**src/rtl/cpu_pkg.sv**
```systemverilog
// Shared pipeline types and widths for the 16-bit five-stage core.
package cpu_pkg;

  localparam int DATA_W     = 16;
  localparam int ADDR_W     = 16;
  localparam int REG_ADDR_W = 3;

  typedef enum logic {
    IDLE   = 1'b0,
    ACCESS = 1'b1
  } mem_state_t;

  // MEM/WB pipeline slot, also consumed by the writeback stage.
  typedef struct packed {
    logic                  valid;
    logic [DATA_W-1:0]     alu_result;
    logic [DATA_W-1:0]     read_data;
    logic                  mem_to_reg;
    logic                  reg_write;
    logic [REG_ADDR_W-1:0] rd;
  } mem_wb_t;

endpackage

```
**src/rtl/mem_wb_reg.sv**
```systemverilog
// MEM/WB pipeline register: bubble clears the slot, load captures d, otherwise hold.
module mem_wb_reg
  import cpu_pkg::*;
(
  input  logic    clk,
  input  logic    rst_n,
  input  logic    load,
  input  logic    bubble,
  input  mem_wb_t d,
  output mem_wb_t q
);

  mem_wb_t slot_q;

  always_ff @(posedge clk or negedge rst_n) begin
    if (!rst_n) begin
      slot_q <= '0;
    end else if (bubble) begin
      slot_q <= '0;
    end else if (load) begin
      slot_q <= d;
    end
  end

  assign q = slot_q;

endmodule

```
**src/rtl/mem_stage.sv**
```systemverilog
// Memory-access stage: req/ready data-memory handshake feeding the MEM/WB register.
// Optional access timeout with mem_fault output is enabled by MEM_STAGE_TIMEOUT_EN.
module mem_stage #(
  parameter int DATA_W     = 16,
  parameter int ADDR_W     = 16,
  parameter int REG_ADDR_W = 3,
  parameter int TIMEOUT    = 15
) (
  input  logic                  clk,
  input  logic                  rst_n,
  input  logic                  ex_valid,
  input  logic [DATA_W-1:0]     ex_alu_result,
  input  logic [DATA_W-1:0]     ex_store_data,
  input  logic                  ex_mem_read,
  input  logic                  ex_mem_write,
  input  logic                  ex_mem_to_reg,
  input  logic                  ex_reg_write,
  input  logic [REG_ADDR_W-1:0] ex_rd,
  output logic                  mem_stall,
  output logic                  dmem_req,
  output logic                  dmem_we,
  output logic [ADDR_W-1:0]     dmem_addr,
  output logic [DATA_W-1:0]     dmem_wdata,
  input  logic                  dmem_ready,
  input  logic [DATA_W-1:0]     dmem_rdata,
`ifdef MEM_STAGE_TIMEOUT_EN
  output logic                  mem_fault,
`endif
  output logic                  mem_wb_valid,
  output logic [DATA_W-1:0]     mem_wb_alu_result,
  output logic [DATA_W-1:0]     mem_wb_read_data,
  output logic                  mem_wb_mem_to_reg,
  output logic                  mem_wb_reg_write,
  output logic [REG_ADDR_W-1:0] mem_wb_rd
);

  import cpu_pkg::*;

  mem_state_t            state_q, state_d;
  logic [DATA_W-1:0]     alu_q, alu_d;
  logic [DATA_W-1:0]     wdata_q, wdata_d;
  logic                  we_q, we_d;
  logic                  mem_to_reg_q, mem_to_reg_d;
  logic                  reg_write_q, reg_write_d;
  logic [REG_ADDR_W-1:0] rd_q, rd_d;

  mem_wb_t wb_next;
  mem_wb_t wb_q;
  logic    wb_load;
  logic    wb_bubble;

`ifdef MEM_STAGE_TIMEOUT_EN
  localparam int CNT_W = $clog2(TIMEOUT + 1);
  logic [CNT_W-1:0] cnt_q, cnt_d;
  logic             fault_q, fault_d;
`endif

  always_comb begin
    state_d      = state_q;
    alu_d        = alu_q;
    wdata_d      = wdata_q;
    we_d         = we_q;
    mem_to_reg_d = mem_to_reg_q;
    reg_write_d  = reg_write_q;
    rd_d         = rd_q;
    wb_next      = '0;
    wb_load      = 1'b0;
    wb_bubble    = 1'b0;
`ifdef MEM_STAGE_TIMEOUT_EN
    cnt_d        = cnt_q;
    fault_d      = 1'b0;
`endif
    case (state_q)
      IDLE: begin
        if (ex_valid && (ex_mem_read || ex_mem_write)) begin
          // A store wins when both read and write are flagged.
          alu_d        = ex_alu_result;
          wdata_d      = ex_store_data;
          we_d         = ex_mem_write;
          mem_to_reg_d = ex_mem_to_reg;
          reg_write_d  = ex_reg_write;
          rd_d         = ex_rd;
          state_d      = ACCESS;
          wb_bubble    = 1'b1;
`ifdef MEM_STAGE_TIMEOUT_EN
          cnt_d        = '0;
`endif
        end else if (ex_valid) begin
          wb_load            = 1'b1;
          wb_next.valid      = 1'b1;
          wb_next.alu_result = ex_alu_result;
          wb_next.mem_to_reg = ex_mem_to_reg;
          wb_next.reg_write  = ex_reg_write;
          wb_next.rd         = ex_rd;
        end else begin
          wb_bubble = 1'b1;
        end
      end
      ACCESS: begin
        if (dmem_ready) begin
          wb_load            = 1'b1;
          wb_next.valid      = 1'b1;
          wb_next.alu_result = alu_q;
          wb_next.read_data  = we_q ? '0 : dmem_rdata;
          wb_next.mem_to_reg = mem_to_reg_q;
          wb_next.reg_write  = reg_write_q;
          wb_next.rd         = rd_q;
          state_d            = IDLE;
        end
`ifdef MEM_STAGE_TIMEOUT_EN
        else if (cnt_q == CNT_W'(TIMEOUT - 1)) begin
          state_d   = IDLE;
          wb_bubble = 1'b1;
          fault_d   = 1'b1;
        end else begin
          cnt_d = cnt_q + 1'b1;
        end
`endif
      end
    endcase
  end

  always_ff @(posedge clk or negedge rst_n) begin
    if (!rst_n) begin
      state_q      <= IDLE;
      alu_q        <= '0;
      wdata_q      <= '0;
      we_q         <= 1'b0;
      mem_to_reg_q <= 1'b0;
      reg_write_q  <= 1'b0;
      rd_q         <= '0;
`ifdef MEM_STAGE_TIMEOUT_EN
      cnt_q        <= '0;
      fault_q      <= 1'b0;
`endif
    end else begin
      state_q      <= state_d;
      alu_q        <= alu_d;
      wdata_q      <= wdata_d;
      we_q         <= we_d;
      mem_to_reg_q <= mem_to_reg_d;
      reg_write_q  <= reg_write_d;
      rd_q         <= rd_d;
`ifdef MEM_STAGE_TIMEOUT_EN
      cnt_q        <= cnt_d;
      fault_q      <= fault_d;
`endif
    end
  end

  // Decoded straight from state so they fall with an asynchronous reset.
  assign mem_stall  = (state_q == ACCESS);
  assign dmem_req   = (state_q == ACCESS);
  assign dmem_we    = (state_q == ACCESS) && we_q;
  assign dmem_addr  = (state_q == ACCESS) ? alu_q[ADDR_W-1:0] : '0;
  assign dmem_wdata = (state_q == ACCESS) ? wdata_q : '0;

`ifdef MEM_STAGE_TIMEOUT_EN
  assign mem_fault = fault_q;
`endif

  mem_wb_reg u_mem_wb_reg (
    .clk    (clk),
    .rst_n  (rst_n),
    .load   (wb_load),
    .bubble (wb_bubble),
    .d      (wb_next),
    .q      (wb_q)
  );

  assign mem_wb_valid      = wb_q.valid;
  assign mem_wb_alu_result = wb_q.alu_result;
  assign mem_wb_read_data  = wb_q.read_data;
  assign mem_wb_mem_to_reg = wb_q.mem_to_reg;
  assign mem_wb_reg_write  = wb_q.reg_write;
  assign mem_wb_rd         = wb_q.rd;

endmodule

```
**config.mk**
```make
export PLATFORM = ihp-sg13g2
export DESIGN_NAME = mem_stage
export DESIGN_NICKNAME = d
export VERILOG_FILES = /design/src/rtl/cpu_pkg.sv /design/src/rtl/mem_wb_reg.sv /design/src/rtl/mem_stage.sv
export SDC_FILE = /design/constraint.sdc
export NUM_CORES = 1
export LEC_CHECK = 0
export ABC_AREA = 1
export BUFFER_PORTS_ARGS = -buffer_cell sg13g2_buf_2
export CAP_MARGIN = 10
export CORE_AREA = 24 24 180 121
export CTS_CLUSTER_DIAMETER = 100
export DETAILED_ROUTE_END_ITERATION = 7
export DIE_AREA = 0 0 204 145
export PLACE_DENSITY = 0.73
export SLEW_MARGIN = 20
export SYNTH_ARGS = -nofsm -noshare
export SYNTH_HDL_FRONTEND = slang
export SYNTH_SLANG_ARGS = --single-unit
```
**constraint.sdc**
```tcl
create_clock -name clk -period 1.2 [get_ports clk]
set_clock_uncertainty 0.15 [all_clocks]
set_input_delay 0.18 -clock clk [delete_from_list [all_inputs] [get_ports clk]]
set_output_delay 0.18 -clock clk [all_outputs]
set_load 0.03 [all_outputs]
```
Word level (Yosys, flattened, before mapping)

Cells that the tools add are included.

Mux-type cells: 23
Bitwise operators: 1
Reductions and logical operators: 5

Operator list:

| cell                | number |
|---|---|
| $mux W38            | 3 |
| $mux W16            | 4 |
| $mux W17            | 2 |
| $pmux W17 S2        | 1 |
| $mux W5             | 2 |
| $pmux W5 S2         | 1 |
| $mux W1             | 8 |
| $pmux W1 S2         | 2 |
| $logic_and A1 B1 Y1 | 2 |
| $reduce_and A2 Y1   | 1 |
| $reduce_bool A2 Y1  | 1 |
| $logic_or A1 B1 Y1  | 1 |
| $not A1 Y1          | 1 |

Output and inout bits: 73
Flip-flop bits (word level): 77
Input port bits: 59
Word-level logic and storage cells: 42

Depth between registers and ports, before layout

Gate-level depths: netlist (run 1).

Word-level depth: 6
Gate-level depth with buffers: 8
Depth with buffers taken out: 5

Modules after synthesis

A second synthesis (run 1) with hierarchy kept.

Cells, all modules: 500
Area total of the unflattened synthesis: 7141.5 um^2

By module, submodules not included:

| module     | seq. area each (um^2) | area an instance (um^2) | cells each | times used |
|---|---|---|---|---|
| mem_stage  | 1910.6                | 4167.7                  | 334        | 1 |
| mem_wb_reg | 1861.6                | 2973.8                  | 166        | 1 |

Worst setup path before layout (run 1)

No wires, ideal clock.

Path kind: register to output
Start point: register state_q (netlist: dmem_req)
End point: output dmem_wdata[10]
Required time: 0.870 ns
Data arrival time: 0.869 ns
Buffers on the path: 3
Slack: 0.001 ns
Cell stages (with the launch flop): 6
Cells stage by stage: dfrbpq_1 buf_4 buf_2 buf_1 nand2_1 inv_1

Word-level cells in the longest chain between the ends: 1

Ends and longest elaborated chain:

| element                  | RTL line         | text |
|---|---|---|
| start: declaration       | mem_stage.sv:39  | `mem_state_t state_q, state_d;` |
| start signal: assignment | mem_stage.sv:137 | `state_q <= state_d;` |
| $mux W16                 | mem_stage.sv:156 | `assign dmem_wdata = (state_q == ACCESS) ? wdata_q : '0;` |
| end: declaration         | mem_stage.sv:23  | `output logic [DATA_W-1:0] dmem_wdata,` |

Every way passes these cells.

Final worst setup path (run 1)

Start point: register state_q (netlist: dmem_req)
End point: output dmem_wdata[13]

Same word-level chain as after synthesis.

==> metrics.yaml, run 1 <==
global_routing:
  grt_remaining_overflow: 0
  grt_max_degree: 17
  grt_pass1_vias: 3765
  grt_use_total: 0.0812
  grt_pass1_wl_um: 27000
  grt_antenna_before_repair: 0
logic_synthesis:
  synth_nets: 487
  synth_comb_area_leader: "simple AND/OR/NAND/NOR gates"
  syn_inst: 428
  synth-simple-area-share: 0.220
  syn_avg_cell_area_um2: 15.1
  syn_area_um2: 6470
  synth_mux_area_frac: 0
  yosysMostFrequentCell: "nand2_1"
  ys_seq_elements: 77
  ys_warn_count: 1
  yosys-top-cells-area: "dfrbpq_1 58%, nand2_1 13%, nand3_1 8.1%"
  synth-xor-area-share: 0
  synth.distinct_cells: 12
  synth_seq_area_share: 0.583
  synth_top_area_share: 0.583
  synth_compound_area_frac: 0.0785
  synthFlopType: "dfrbpq_1"
  synth_common_cells: "116 x nand2_1, 89 x inv_1, 77 x dfrbpq_1, 58 x nand3_1, 56 x o21ai_1"
  yosysTopAreaCell: "dfrbpq_1"
floorplan:
  io_pins: 132
  die_w_um: 204
  core_um2: 14700
  taps: 0
  start_util: 0.439
  rows: 25
  dieArea_um2: 29600
  die_height_um: 145
route:
  vias_per_cell: 5.34
  drtIter0Drc: 160
  via_count: 3644
  drt_drc_violations_left: 0
  detail_route.first_pass.iterations: 4
  routed_wl_um: 18300
  postRouteAntennaNets: 0
  wl_per_cell_um: 26.8
placement:
  place_area_um2: 7890
  hpwl_um: 12800
  numPortBuffers: 131
  gp_congestion: 0.582
power:
  p_int_mw: 6.83
  p_sw_frac: 0.218
  clkPwrFrac: 0.324
  p_seq_frac: 0.477
  peakVddDrop_mv: 22.8
  power.net_switching_mw: 1.91
  p_comb_frac: 0.200
  power_density_nw_per_um2: 831
  p_leak_nw: 381
outcome:
  outcome: "complete, but fails checks"
  violations: "max-fanout violations"
sta:
  relSlewSlack: 0.908
  drv_fanout: 1
  hold_violations: 0
  post-route-period-util: 0.990
  rsz0062_at_grt: "true"
  fin_hold_ws_ns: 0.0173
  setup_violations: 0
  worst_pin_slew_ns: 0.229
  max_freq_mhz: 842
  maxSlewViolCount: 0
  fin_crit_ns: 1.19
setup_path:
  start_kind: "flip-flop"
  cp-end-kind: "output pin"
  crit_start: "dmem_req"
  reg2reg_from: "dmem_req"
  cp.arrival_ns: 0.86
  crit_fanout: 6
  crit_slowest_cell: "dfrbpq_2"
  crit_chain: "buf_8 -> buf_8 -> nand2_2 -> inv_2 -> buf_8"
  worstPathRequired_ns: 0.87
  critPathKind: "reg2out"
  critical_path.most_common_cell: "buf_8"
  cpPeakStageDelay_ns: 0.21
hold_path:
  worstHoldPathType: "in2reg"
  hold_start: "dmem_ready"
run:
  drv_cap: 0
clock_network:
  cts_buffers: 17
  clkSinkCount: 77
  clk_pin_slew_ns: 0.03
  cts_root_buffer: "buf_8"
  htree_num_levels: 4
  clock_latency_ns: 0.29
  clockBufferDepth: 2
  cts_tree: "done"
cells_and_area:
  diodes: 0
  design_area_um2: 10500
  nNetsFinal: 740
  drive_above_1_share: 0.358
  area_growth_pct: 62.6
==> per-layer routing <==
metal / GRT usage / wire (um) / up-vias
Metal5: 0 / 0 / -
Metal1: - / - / 1875
Metal3: 0.135 / 8230 / 89
Metal4: 0 / 437 / 0
Metal2: 0.196 / 9620 / 1680
==> stage by stage <==
stage	worst slack, ns	util	std cells	power (mW)	setup TNS, ns
after global routing	-0.0509	0.714	682	9.07	-0.708
after global placement	0.110	0.535	588	5.34	0
after detailed placement	0.0155	0.535	589	5.37	0
final	0.0125	0.714	682	8.75	0
after floorplan	0.000649	-	428	4.85	0
after CTS	-0.0308	0.685	670	8.59	-0.295
==> cells by family after synthesis <==
kind of cell	after synthesis
buffers and inverters	116
DFF	77
and+or+nand+nor	179
AOI/OAI and AO/OA	56
==> repair_timing <==
action	4_1_cts	5_1_grt
hold endpoints to repair	78	0
setup buffers	4	12
endpoints found under the setup margin	35	68
hold buffers	57	0
pin swaps	0	3
gates resized for setup	89	71
cloned	0	0
==> power groups by stage <==
stage          logic, mW  registers, mW  clock network (mW)
6_report            1.75           4.17                2.83
5_1_grt             1.88           4.20                2.99
4_1_cts             1.57           4.15                2.87
3_5_place_dp        1.21           4.16                   0
3_3_place_gp        1.18           4.15                   0
2_1_floorplan      0.596           4.25                   0
==> critical path, delay by kind of cell, from the launching register on <==
| kind | cells | cell delay (ns) |
|---|---|---|
| AND/OR/NAND/NOR | 1 | 0.05 |
| buffers and inverters | 4 | 0.32 |
| flip-flops | 1 | 0.21 |
==> flip-flops by register name (all words and copies together), names as in the netlist <==
name            flops
u_mem_wb_reg.q     38
reg_write_q         1
dmem_req            1
alu_q              16
mem_to_reg_q        1
wdata_q            16
rd_q                3
we_q                1
==> area by class of cell <==
| cell class | count | area, um^2 |
|---|---|---|
| Clock inverter | 3 | 16.3 |
| Inverter | 91 | 568 |
| Fill cell | 639 | 4220 |
| Clock buffer | 17 | 749 |
| Sequential cell | 77 | 3770 |
| Multi-Input combinational cell | 235 | 2030 |
| Timing Repair Buffer | 259 | 3390 |
==> layout by cell type, fill, tap and decap left out, drive strengths merged <==
master and n:
nand2 117, nor2 4, o21ai 56, dfrbpq 77, inv 94, nand3 58
buf 219, dlygate4sd3 57
==> path summary, 6_finish.rpt <==
| check | end | slack [ns] | cells after the start |
|---|---|---|---|
| min in group asynchronous | alu_q[1] | 0.36 | 2 |
| min | u_mem_wb_reg.q[37] | 0.02 | 3 |
| min reg2reg | rd_q[0] | 0.15 | 2 |
| max | dmem_wdata[13] | 0.01 | 5 |
| max in group asynchronous | u_mem_wb_reg.q[4] | 0.22 | 4 |
| max reg2reg | alu_q[14] | 0.05 | 8 |
No activity file was read; power rests on OpenSTA's default activity.
==> run 2, diff against run 1 <==
Settings changed: SETUP_SLACK_MARGIN set to 0.15.
==> run 2 against run 1 <==
Against the previous run:
- the run ends with negative hold slack, max-fanout violations, negative setup slack unresolved
- worst hold slack got worse by 0.082 ns
- final cell count grew 2.9%
- clock power rose by 6%
- register-to-register slack worse by 0.07 ns
- worst setup slack lost 0.036 ns
- cell area up 1.7%
- critical path depth unchanged
- utilization up 1.2 points
- power up 2.1%
- highest routed layer unchanged
==> metrics.yaml, run 2 (synthesized netlist as in run 1, its figures left out) <==
outcome:
  outcome: "complete, but fails checks"
  violations: "negative hold slack, max-fanout violations, negative setup slack"
global_routing:
  grt_remaining_overflow: 0  # unchanged
  grt_use_total: 0.0836  # +0.00241
  grt_max_degree: 17  # unchanged
  grt_pass1_vias: 3885  # +3.2%
  grt_pass1_wl_um: 27900  # +3.3%
  grt_antenna_before_repair: 0  # unchanged
route:
  postRouteAntennaNets: 0  # unchanged
  drt-metal2-wl_um: 10200  # +5.7%
  drt_drc_violations_left: 0  # unchanged
  detail_route.first_pass.iterations: 4  # unchanged
  dr_wl_metal4_um: 420  # -3.9%
  wl_per_cell_um: 26.8  # +0.15%
  via_count: 3691  # +1.3%
  routed_wl_um: 18800  # +3.1%
  vias_per_cell: 5.26  # -1.6%
  wl_metal3_um: 8260  # +0.36%
  drtIter0Drc: 272  # +70%
clock_network:
  clk_pin_slew_ns: 0.03  # about the same
  htree_num_levels: 4  # unchanged
  clockBufferDepth: 2  # unchanged
  cts_buffers: 17  # unchanged
  cts_tree: "done"
  clkSinkCount: 77  # unchanged
  cts_root_buffer: "buf_8"
  clock_latency_ns: 0.30  # about the same
placement:
  hpwl_um: 12800  # about the same
  dp.cells: 591  # +0.34%
  gp_congestion: 0.584  # +0.40%
  post-place-ws_ns: 0.0666  # +0.0511 ns
  numPortBuffers: 131  # unchanged
setup_path:
  crit_fanout: 8  # +2
  crit_start: "dmem_req"
  critPathKind: "reg2out"
  reg2reg_from: "dmem_req"
  worstPathRequired_ns: 0.87  # about the same
  start_kind: "flip-flop"
  cp-end-kind: "output pin"
  cp.arrival_ns: 0.89  # +0.03 ns
power:
  p_sw_frac: 0.219  # +0.000655
  p_comb_frac: 0.198  # -0.002
  p_leak_nw: 374  # -1.7%
  p_int_mw: 6.97  # +2.0%
  peakVddDrop_mv: 9.47  # -58%
  p_seq_frac: 0.466  # -0.011
  power_density_nw_per_um2: 834  # +0.36%
  clkPwrFrac: 0.335  # +0.011
  power.net_switching_mw: 1.96  # +2.4%
sta:
  rsz0062_at_grt: "true"
  maxSlewViolCount: 0  # unchanged
  post-route-period-util: 1.02  # +0.0297
  fin_hold_ws_ns: -0.0644  # -0.0817 ns
  worst_pin_slew_ns: 0.249  # +0.0193 ns
  relSlewSlack: 0.901  # -0.00769
  max_freq_mhz: 818  # -2.9%
  setup_violations: 21  # +21
  setup_ws_ns: -0.0232  # -0.0357 ns
  fin_crit_ns: 1.22  # +0.0357 ns
  hold_violations: 1  # +1
  drv_fanout: 1  # unchanged
floorplan:
  taps: 0  # unchanged
  core_um2: 14700  # unchanged
  die_height_um: 145  # unchanged
  die_w_um: 204  # unchanged
  dieArea_um2: 29600  # unchanged
  rows: 25  # unchanged
  start_util: 0.439  # unchanged
  io_pins: 132  # unchanged
cells_and_area:
  drive_above_1_share: 0.349  # -0.00877
  nNetsFinal: 748  # +1.1%
  multi_input_area_um2: 2000  # -1.4%
  final_cells: 702  # +2.9%
  final_cell_mix: "114 x buf_2, 96 x nand2_1, 76 x dfrbpq_1, 61 x inv_1, 58 x nand3_1"
  layout_commonest_cell: "buf_2"
  area_growth_pct: 65.4
  diodes: 0  # unchanged
  regArea_um2: 3770  # unchanged
  fillers: 628  # -1.7%
  largest_register_ffs: 38  # unchanged
run:
  drv_cap: 0  # unchanged
hold_path:
  hold_start: "ex_valid"
  worstHoldPathType: "in2reg"
==> run 2: final timing paths <==
path | cells after the start | slack, ns | to
max | 5 | -0.02 | dmem_wdata[0]
min | 3 | -0.06 | dmem_req
max reg2reg | 9 | -0.02 | wdata_q[3]
min reg2reg | 2 | 0.15 | alu_q[0]
max in group asynchronous | 3 | 0.21 | u_mem_wb_reg.q[30]
min in group asynchronous | 2 | 0.36 | u_mem_wb_reg.q[14]
==> run 2: cell type report <==
type	instances	area share
sequential	77	0.353
timing repair buffer	267	0.327
multi-input combinational	235	0.187
clock buffer	29	0.0781
inverter	91	0.0532
clock inverter	3	0.00153
==> run 2: critical path, stage by stage, from the launching register on <==
cell      delay (ns)
dfrbpq_2        0.21
buf_8           0.10
buf_8           0.08
nand2_1         0.07
inv_2           0.05
buf_8           0.08
==> run 2: layer usage <==
metal,share of wire,global-route usage
Metal3,0.44,0.135
Metal4,0.022,0
Metal5,0,0
Metal2,0.54,0.207
==> run 2: through the flow <==
stage	area [um^2]	power [mW]	hold slack, ns	utilization	TNS, ns
after detailed placement	7990	5.41	0.139	0.542	0
after floorplan	6510	4.87	0.127	-	0
after CTS	10400	8.83	-0.0689	0.706	-0.317
after global routing	10700	9.25	-0.106	0.726	-5.05
final	10700	8.93	-0.0644	0.726	-0.152
after global placement	7990	5.37	0.136	0.542	0
==> run 2: repair_timing <==
item                                    4_1_cts  5_1_grt
gates resized for setup                      98       40
setup buffers                                10       13
pin swaps                                     2        1
hold buffers                                 55        1
hold endpoints to repair                     78        2
endpoints found under the setup margin       94      111
==> run 2: power groups by stage <==
stage | combinational, mW | sequential (mW) | clock, mW
2_1_floorplan | 0.612 | 4.25 | 0
3_3_place_gp | 1.22 | 4.16 | 0
3_5_place_dp | 1.24 | 4.17 | 0
4_1_cts | 1.65 | 4.15 | 3.04
5_1_grt | 1.91 | 4.20 | 3.14
6_report | 1.77 | 4.16 | 2.99
==> run 3, diff against run 2 <==
Settings changed: CORE_AREA 24 24 180 121 to 18 18 174 115, DIE_AREA 0 0 204 145 to 0 0 192 133.
Clock period 1.2 ns to 1.4 ns, I/O delays scaled along.
==> run 3 against run 2 <==
Against the previous run:
- the run ends with max-fanout violations unresolved
- wire length shrank 12%
- register-to-register slack gained 0.20 ns
- non-clock buffer count shrank 8
- critical endpoint is now dmem_wdata[3]
- largest power group unchanged
==> metrics.yaml, run 3 (synthesized netlist as in run 1, its figures left out) <==
outcome:
  outcome: "complete, but fails checks"
  violations: "max-fanout violations"
run:
  drv_cap: 0  # unchanged
global_routing:
  grt_remaining_overflow: 0  # unchanged
  grt_pass1_vias: 3734  # -3.9%
  grt_pass1_wl_um: 24900  # -11%
  grt_max_degree: 17  # unchanged
  grt_use_total: 0.0852  # +0.00165
  grt_antenna_before_repair: 0  # unchanged
sta:
  drv_fanout: 1  # unchanged
  post-route-period-util: 0.911
  fin_hold_ws_ns: 0.0470  # +0.111 ns
  relSlewSlack: 0.912  # +0.0108
  worst_pin_slew_ns: 0.222  # -0.0271 ns
  hold_violations: 0  # -1
  fin_crit_ns: 1.28
  maxSlewViolCount: 0  # unchanged
  rsz0062_at_grt: "true"
  max_freq_mhz: 784
  setup_ws_ns: 0.125  # +0.148 ns
  setup_violations: 0  # -100%
setup_path:
  start_kind: "flip-flop"
  worstPathRequired_ns: 1.04  # +0.17 ns
  reg2reg_slack_ns: 0.18  # +0.20 ns
  critPathKind: "reg2out"
  crit_fanout: 8  # unchanged
  cp-end-kind: "output pin"
  cp.arrival_ns: 0.92  # +0.03 ns
power:
  power_density_nw_per_um2: 717  # -14%
  p_leak_nw: 382  # +2.1%
  peakVddDrop_mv: 7.48  # -21%
  power.net_switching_mw: 1.60  # -18%
  p_sw_frac: 0.215  # -0.00410
  clkPwrFrac: 0.326  # -0.009
  p_seq_frac: 0.480  # +0.014
  p_int_mw: 5.83  # -16%
  p_comb_frac: 0.193  # -0.005
floorplan:
  dieArea_um2: 25500  # -14%
  io_pins: 132  # unchanged
  core_um2: 14700  # -0.31%
  taps: 0  # unchanged
  rows: 25  # unchanged
  die_height_um: 133  # -8.3%
  die_w_um: 192  # -5.9%
  start_util: 0.440  # +0.00136
route:
  drt-metal2-wl_um: 8640  # -15%
  routed_wl_um: 16600  # -12%
  top_layer_used: "Metal4"
  via_count: 3567  # -3.4%
  detail_route.first_pass.iterations: 4  # unchanged
  vias_per_cell: 5.23  # -0.53%
  drtIter0Drc: 136  # -50%
  drt_drc_violations_left: 0  # unchanged
  dr_wl_metal4_um: 326  # -22%
  wl_per_cell_um: 24.3  # -9.4%
  postRouteAntennaNets: 0  # unchanged
  wl_metal3_um: 7620  # -7.7%
placement:
  post-place-ws_ns: -0.0182  # -0.0848 ns
  gp_congestion: 0.549  # -6.0%
  hpwl_um: 11800  # -8.1%
  numPortBuffers: 131  # unchanged
clock_network:
  cts_root_buffer: "buf_8"
  cts_tree: "done"
  clk_pin_slew_ns: 0.03  # about the same
  clock_latency_ns: 0.29  # about the same
  clockBufferDepth: 2  # unchanged
  cts_buffers: 17  # unchanged
  clkSinkCount: 77  # unchanged
  htree_num_levels: 4  # unchanged
cells_and_area:
  layout_commonest_cell: "buf_2"
  diodes: 0  # unchanged
  largest_register_ffs: 38  # unchanged
  drive_above_1_share: 0.330  # -0.0191
  final_cell_mix: "112 x buf_2, 96 x nand2_1, 76 x dfrbpq_1, 64 x inv_1, 58 x nand3_1"
  fillers: 640  # +1.9%
  area_growth_pct: 60.2
  nNetsFinal: 740  # -1.1%
  final_core_util: 0.706  # -0.0206
hold_path:
  worstHoldPathType: "in2reg"
==> run 3: cell count changes in the layout (fill, tap and decap cells not counted), moves of 2 or more <==
cell / change
buf_8: -14
inv_1: +3
buf_16: +2
buf_1: -3
inv_4: -2
buf_4: -3
buf_2: -2
==> run 3: worst max-delay path, stage by stage, from the launching register on <==
cell and delay (ns):
dfrbpq_2 0.23, buf_8 0.10, buf_8 0.07, nand2_1 0.10
inv_2 0.05, buf_8 0.08
==> run 3: final cells by class <==
class	instances	area, um^2	share of cell area
multi-input combinational	235	2000	0.193
clock buffer	17	749	0.0723
inverter	91	557	0.0537
sequential	77	3770	0.364
clock inverter	3	16.3	0.00157
timing repair buffer	259	3270	0.315
==> run 3: through the flow <==
stage	std cells	TNS (ns)	instance area, um^2	power [mW]
finish	682	0	10400	7.43
global route	682	0	10400	7.69
CTS	670	0	9950	7.30
detailed placement	591	-0.0426	7830	4.58
global placement	589	0	7820	4.56
floorplan	428	0	6470	4.16
==> run 3: power groups by stage <==
stage / registers [mW] / logic [mW] / clock network [mW]
floorplan: 3.64 / 0.511 / 0
global route: 3.60 / 1.55 / 2.55
global placement: 3.58 / 0.983 / 0
CTS: 3.56 / 1.28 / 2.46
finish: 3.57 / 1.44 / 2.43
detailed placement: 3.57 / 1.01 / 0
==> run 3: repair_timing <==
| action | in CTS | in global routing |
|---|---|---|
| hold buffers | 55 | 1 |
| endpoints found under the setup margin | 44 | 46 |
| setup buffers | 4 | 11 |
| hold endpoints to repair | 76 | 2 |
| pin swaps | 0 | 1 |
| gates resized for setup | 79 | 60 |
==> run 3: layer usage <==
metal   vias to the layer above  GRT usage
Metal2                     1635      0.199
Metal5                        -          0
Metal4                        0          0
Metal1                     1880          -
Metal3                       52      0.147
==> run 3: final timing paths <==
path	startpoint	end	cells after the start
hold reg to reg	rd_q[1]	rd_q[1]	2
hold / removal	ex_mem_read	u_mem_wb_reg.q[34]	4
min in group asynchronous	rst_n	u_mem_wb_reg.q[10]	2
max in group asynchronous	rst_n	wdata_q[11]	4
setup reg to reg	dmem_req	wdata_q[4]	8
setup / recovery	dmem_req	dmem_wdata[3]	5
